[config.mk]
export PLATFORM = asap7
export DESIGN_NAME = nibble_accumulator
export DESIGN_NICKNAME = d
export VERILOG_FILES = /design/src/rtl/nibble_accumulator.sv
export SDC_FILE = /design/constraint.sdc
export NUM_CORES = 1
export LEC_CHECK = 0
export BUFFER_PORTS_ARGS = -buffer_cell BUFx4_ASAP7_75t_R
export CAP_MARGIN = 5
export CORE_MARGIN = 2
export CORE_UTILIZATION = 50
export CORNER = BC
export CTS_BUF_LIST = BUFx4_ASAP7_75t_R
export CTS_CLUSTER_DIAMETER = 25
export CTS_CLUSTER_SIZE = 28
export DETAILED_ROUTE_END_ITERATION = 7
export HOLD_SLACK_MARGIN = 3.0
export PLACE_DENSITY = 0.81
export SYNTH_ARGS = -nofsm -noshare
export SYNTH_HDL_FRONTEND = slang
export SYNTH_SLANG_ARGS = --single-unit
[constraint.sdc]
# times in ps, capacitances in fF
create_clock -name clk -period 220 [get_ports clk]
set_input_delay 11 -clock clk [delete_from_list [all_inputs] [get_ports clk]]
set_output_delay 11 -clock clk [all_outputs]
set_load 2 [all_outputs]
[src/rtl/nibble_accumulator.sv]
// -----------------------------------------------------------------------------
// nibble_accumulator
//
// Sums NSAMP unsigned 4-bit samples into an 8-bit frame total, using a single
// 4-bit add-with-carry stage shared between the low and high nibble of the
// accumulator. Each sample takes three cycles (IDLE accept, LOW add, HIGH
// carry ripple). After the last sample of a frame the result is presented in
// DONE until downstream takes it.
//
// Ports
//   clk        rising-edge clock
//   rst_n      asynchronous active-low reset
//   in_valid   upstream sample valid
//   in_ready   block can accept a sample this cycle (IDLE only)
//   in_data    4-bit unsigned sample
//   out_valid  frame result valid (DONE only)
//   out_ready  downstream accepts the result
//   out_sum    frame sum modulo 256 (tracks the accumulator in every state)
//   out_ovf    sticky flag: frame sum exceeded 255
// -----------------------------------------------------------------------------
module nibble_accumulator #(
    parameter int NSAMP = 4
) (
    input  logic       clk,
    input  logic       rst_n,
    input  logic       in_valid,
    output logic       in_ready,
    input  logic [3:0] in_data,
    output logic       out_valid,
    input  logic       out_ready,
    output logic [7:0] out_sum,
    output logic       out_ovf
);

    typedef enum logic [1:0] {
        IDLE = 2'd0,
        LOW  = 2'd1,
        HIGH = 2'd2,
        DONE = 2'd3
    } state_t;

    state_t     r_state;
    state_t     w_state_nxt;
    logic [7:0] r_acc;
    logic [3:0] r_sample;
    logic       r_carry;
    logic       r_ovf;
    logic [7:0] r_count;
    logic       r_run;

    logic [3:0] w_add_a;
    logic [3:0] w_add_b;
    logic       w_add_cin;
    logic [4:0] w_add_res;
    logic       w_last;
    logic       w_accept;

    // The one shared nibble adder: {cout, sum} = a + b + cin.
    function automatic logic [4:0] add4c(input logic [3:0] a,
                                         input logic [3:0] b,
                                         input logic       cin);
        return {1'b0, a} + {1'b0, b} + {4'b0000, cin};
    endfunction

    // r_run holds in_ready low through reset and until the first clock edge
    // after reset is released.
    assign in_ready  = (r_state == IDLE) && r_run;
    assign w_accept  = in_ready && in_valid;
    assign out_valid = (r_state == DONE);
    assign out_sum   = r_acc;
    assign out_ovf   = r_ovf;
    assign w_last    = (r_count == 8'(NSAMP - 1));

    // Operand steering: LOW adds the sample into the low nibble, HIGH ripples
    // the saved carry into the high nibble.
    always_comb begin
        w_add_a   = r_acc[3:0];
        w_add_b   = r_sample;
        w_add_cin = 1'b0;
        if (r_state == HIGH) begin
            w_add_a   = r_acc[7:4];
            w_add_b   = 4'b0000;
            w_add_cin = r_carry;
        end
    end

    assign w_add_res = add4c(w_add_a, w_add_b, w_add_cin);

    always_comb begin
        w_state_nxt = r_state;
        case (r_state)
            IDLE:    if (w_accept) w_state_nxt = LOW;
            LOW:     w_state_nxt = HIGH;
            HIGH:    w_state_nxt = w_last ? DONE : IDLE;
            DONE:    if (out_ready) w_state_nxt = IDLE;
            default: w_state_nxt = IDLE;
        endcase
    end

    always_ff @(posedge clk or negedge rst_n) begin
        if (!rst_n) begin
            r_state  <= IDLE;
            r_acc    <= 8'h00;
            r_sample <= 4'h0;
            r_carry  <= 1'b0;
            r_ovf    <= 1'b0;
            r_count  <= 8'h00;
            r_run    <= 1'b0;
        end else begin
            r_state <= w_state_nxt;
            r_run   <= 1'b1;
            case (r_state)
                IDLE: begin
                    if (w_accept) r_sample <= in_data;
                end
                LOW: begin
                    r_acc[3:0] <= w_add_res[3:0];
                    r_carry    <= w_add_res[4];
                end
                HIGH: begin
                    r_acc[7:4] <= w_add_res[3:0];
                    // Overflow is sticky for the rest of the frame.
                    if (w_add_res[4]) r_ovf <= 1'b1;
                    if (!w_last) r_count <= r_count + 8'd1;
                end
                DONE: begin
                    if (out_ready) begin
                        r_acc   <= 8'h00;
                        r_ovf   <= 1'b0;
                        r_count <= 8'h00;
                    end
                end
                default: ;
            endcase
        end
    end

endmodule
==> results of run 1 <==
==> path summary, 6_finish.rpt <==
kind                             from          end  slack, ps  depth (start not counted)
setup / recovery           r_state[1]   out_sum[3]         16                          5
hold / removal             in_data[0]  r_sample[0]          7                          5
setup reg to reg           r_state[1]   out_sum[3]         16                          5
hold reg to reg            out_sum[6]   out_sum[6]         43                          1
max in group asynchronous       rst_n   r_state[0]        195                          3
min in group asynchronous       rst_n   r_count[5]          8                          3
==> cell type report <==
type                    count  area [um^2]  area share, %
multi-input cells         103         10.9           39.8
repair buffers             36         3.27           11.9
inverters                  18        0.831           3.04
clock buffers               4        0.408           1.49
well taps                  46         1.34           4.91
flip-flops and latches     25         9.48           34.7
tie cells                  26         1.14           4.16
==> cell usage in the layout, fill, tap and decap left out, drive strengths merged, types with 2 or more instances in the layout <==
master     instances
TIEHI             26
OA22               2
BUF               40
OA211              4
DFFASRHQN         25
OR2                7
NOR2              12
AO22               3
OR4                4
AND3               7
OAI22              3
OA21              10
NAND2              8
INV               18
XNOR2              4
AND5               2
AO21              10
OR3                4
AO32               2
XOR2               4
OAI21              8
AND2               4
==> kinds of logic (layout without fill, tap and decap cells) <==
group,after synthesis,count (layout),synth area share [%]
flip-flops,25,25,44.0
AND/OR/NAND/NOR,50,50,21.1
AO/OA/AOI/OAI,45,45,23.5
other,1,26,0.203
XOR/XNOR,8,8,5.96
buffers and inverters,22,58,5.22
==> critical path, cell delays in order, from the launching register on <==
cell and delay (ps):
DFFASRHQNx1 51, INVx1 30, AND2x2 34, OA22x2 25, OR4x1 33, OA211x2 26
==> flip-flops by register name, summed over array words and instances, names as in the netlist <==
| register | count |
|---|---|
| r_state | 2 |
| out_sum | 8 |
| r_sample | 4 |
| out_ovf | 1 |
| r_count | 8 |
| r_run | 1 |
| r_carry | 1 |
==> timing repair <==
item,in CTS,in global routing
setup buffers,0,0
hold endpoints to repair,35,0
hold buffers,10,0
endpoints found under the setup margin,0,0
==> layer usage <==
metal / part of all wire (%) / track usage, % / vias to the layer above / routed length, um
M1: - / - / 619 / -
M2: 33 / 9.32 / 908 / 143
M3: 55 / 10.7 / 98 / 236
M4: 10 / 1.96 / 9 / 44
M5: 1.4 / 0.857 / 0 / 6
M6: 0 / 0 / 0 / 0
M7: 0 / 0 / - / 0
==> synth_stat cells (all sizes together) (2+ instances only) <==
master / n / area (um^2)
OAI22: 3 / 0.437
AO22: 3 / 0.394
AO21: 10 / 0.875
XOR2: 4 / 0.642
AND5: 2 / 0.233
OA211: 4 / 0.467
AND3: 7 / 0.612
OAI21: 8 / 0.933
OR2: 7 / 0.612
INV: 18 / 0.831
OA21: 10 / 1.02
AND2: 4 / 0.350
OR4: 4 / 0.408
XNOR2: 4 / 0.642
BUF: 4 / 0.292
NAND2: 8 / 0.700
OR3: 4 / 0.350
OA22: 2 / 0.292
DFFASRHQN: 25 / 9.48
NOR2: 12 / 1.05
AO32: 2 / 0.233
==> stage by stage <==
stage                     area [um^2]  setup slack [ps]  hold WS [ps]  cells
final                            27.3              16.3          6.89    258
after global placement           26.2              25.6          19.9    244
after global routing             27.3              11.6          7.36    258
after CTS                        27.3              16.8          6.87    258
after floorplan                  22.6              17.6         -5.90    176
after detailed placement         26.2              19.0          19.3    244
==> where the power goes <==
part	internal, mW	leakage (nW)	switching (mW)	total (mW)
combinational	0.354	10.4	0.303	0.657
clock	0.0437	0.304	0.0508	0.0946
sequential	0.245	2.78	0.0717	0.316
==> flow_summary.ini, run 1 <==
[run_status]
status = finished clean

[clock_network]
htree_levels = 1
cts_buffers = 3
clkTransAtPathRegs_ps = 21
cts_tree = done
clk_path_buf_depth = 2
clkLatencyLatePin_ps = 41
cts-root-buf = BUFx4
clock-sinks = 25
post_cts_resized = 0

[floorplanning]
die_w_um = 10.6
rows = 23
die-area_um2 = 112
start_util_pct = 53.5
coreArea_um2 = 40.2
fp.dieH_um = 10.6
io_pins = 19

[worst_setup_path]
cp-end-kind = flop
critical_path_class = reg2reg
critPathArrivalTime_ps = 241
cp_max_fo = 11
cp-start-kind = flop
crit_required_ps = 257

[placed_design]
portBuffers = 18
routabilityCongestion = 0.514
hpwlAfterDp_um = 337

[min_path]
min_path_type = in2reg

[job]
drv_cap = 0

[grt]
grt_pass1_wl_um = 704
grt_overflow_total = 0
grt_pass1_vias = 1555
grt_max_degree = 26
track_usage_pct = 4.76

[timing]
relSlewSlack_pct = 74.9
finalHoldViolCount = 0
fin_setup_tns_ps = 0
rsz0062_at_grt = no
tightest_slew_ps = 80.4
fin_crit_ps = 204
period_share_pct = 92.6
finalClockSkew_ps = 2.76
setup_viol = 0
slew_violations = 0
fmax_mhz = 4910

[synth]
yosysSeqAreaShare_pct = 44.0
synth_seq_cells = 25
async_reset_ff_share_pct = 100
synth_area_per_cell_um2 = 0.143
netlist_instances = 151
synth_top_flop_cell = DFFASRHQNx1
yosys_warnings = 1
syn_area_um2 = 21.5
synth_cell_types = 28

[cells_and_area]
post-route-util_pct = 67.9
fin_nets = 221
final_layout_size_suffix_gt1_share_pct = 35.8
area_growth_pct = 27.0
nFillCells = 220
num_antenna_cells = 0

[power]
finalPower_mw = 1.07
p_leak_nw = 13.5
power_density_mw_per_mm2 = 39100
peakVddDrop_v = 0.0108

[route]
drtIter0Drc = 24
drt_wl_total_um = 430
wl_per_cell_um = 1.67
vias_per_cell = 6.33
post-route-drc-count = 0
antenna_left = 0
vias = 1634
dr.pass1.iters = 2
No activity file was read; power rests on OpenSTA's default activity.
==> inputs of run 2 (changes only) <==
- PLACE_DENSITY: 0.81 -> 0.72
==> flow_summary.ini, run 2 (synthesis results as in run 1) <==
[run_status]
status = finished clean

[min_path]
min_path_type = in2async

[route]
drtIter0Drc = 34
vias_per_cell = 6.24
wl_per_cell_um = 1.61
antenna_left = 0
vias = 1611
dr.pass1.iters = 2
post-route-drc-count = 0
drt_wl_total_um = 415

[floorplanning]
io_pins = 19
start_util_pct = 53.5
rows = 23
coreArea_um2 = 40.2
fp.dieH_um = 10.6
die-area_um2 = 112
die_w_um = 10.6

[worst_setup_path]
critPathMostFrequentCell = AND5x1
cp_cell_sequence = AND5x1, AND5x1, OR3x1, XOR2x2, AND2x2
cpMaxStageDelayCell = DFFASRHQNx1
critical_path_class = reg2reg
cp-end-kind = flop
crit_required_ps = 249
critPathArrivalTime_ps = 226
cp-start-kind = flop
slowest_delay_ps = 53
cp_max_fo = 4

[grt]
grt_max_degree = 26
grt_pass1_wl_um = 685
grt_overflow_total = 0
track_usage_pct = 4.59
grt_pass1_vias = 1466

[timing]
relSlewSlack_pct = 74.2
fin_crit_ps = 197
slew_violations = 0
finalClockSkew_ps = 2.05
fin_setup_tns_ps = 0
fmax_mhz = 5070
period_share_pct = 89.6
tightest_slew_ps = 82.6
setup_viol = 0
finalHoldViolCount = 0
rsz0062_at_grt = no

[clock_network]
clkLatencyLatePin_ps = 40
hold_buffers = 10
clkTransAtPathRegs_ps = 20
cts_tree = done
clk_path_buf_depth = 2
cts-root-buf = BUFx4
postCtsSetupBuffers = 0
cts_buffers = 3
clock-sinks = 25
htree_levels = 1
post_cts_resized = 0

[placed_design]
portBuffers = 18
hpwlAfterDp_um = 326
routabilityCongestion = 0.521

[power]
p_leak_nw = 13.4
peakVddDrop_v = 0.0111
power_density_mw_per_mm2 = 38700

[cells_and_area]
final_layout_size_suffix_gt1_share_pct = 35.8
layout_commonest_cell = TIEHIx1
fin_nets = 221
num_antenna_cells = 0
post-route-util_pct = 67.8
area_growth_pct = 26.8
final_cell_mix = 26 x TIEHIx1, 25 x DFFASRHQNx1, 21 x BUFx4

[job]
drv_cap = 0
run 2: worst paths after layout:
path / from / to / slack, ps / depth (start not counted)
hold reg to reg: out_sum[6] / out_sum[6] / 43 / 1
hold / removal: rst_n / out_sum[2] / 5 / 3
setup reg to reg: r_count[6] / r_count[1] / 23 / 5
min in group clk: in_data[0] / r_sample[0] / 7 / 5
setup / recovery: r_count[6] / r_count[1] / 23 / 5
max in group asynchronous: rst_n / r_state[1] / 194 / 3
run 2: where the power goes:
group          internal [mW]  total (mW)  switching [mW]
clock network         0.0345      0.0856          0.0511
registers              0.245       0.315          0.0704
logic                  0.354       0.655           0.301
total                  0.633        1.06           0.423
run 2: per-layer routing:
metal	vias up	wire [um]	global-route usage [%]
M7	-	0	0
M6	0	0	0
M5	0	5	0.745
M4	7	47	2.07
M3	101	197	8.90
M2	884	164	10.6
M1	619	-	-
run 2: through the flow:
step                cells  area [um^2]  hold slack, ps  setup slack (ps)  power, mW
global route          258         27.3            6.49              18.2       1.10
CTS                   258         27.3            6.32              23.3       1.06
detailed placement    244         26.2            19.4              25.7      0.972
global placement      244         26.2            19.8              27.4      0.965
finish                258         27.3            5.16              22.8       1.06
floorplan             176         22.6           -5.90              17.6      0.842
run 2: area by class of cell:
type | count | area [um^2]
clock inverter | 1 | 0.0583
clock buffer | 3 | 0.306
timing repair buffer | 36 | 3.27
sequential | 25 | 9.48
tie | 26 | 1.14
tap | 46 | 1.34
multi-input combinational | 103 | 10.9
inverter | 18 | 0.831
fill | 234 | 12.9
run 2: critical path: cells and delay by family (launching register included):
kind	cells	cell delay, ps
xor gates and xnor gates	1	26
DFF	1	53
and+or+nand+nor	4	106
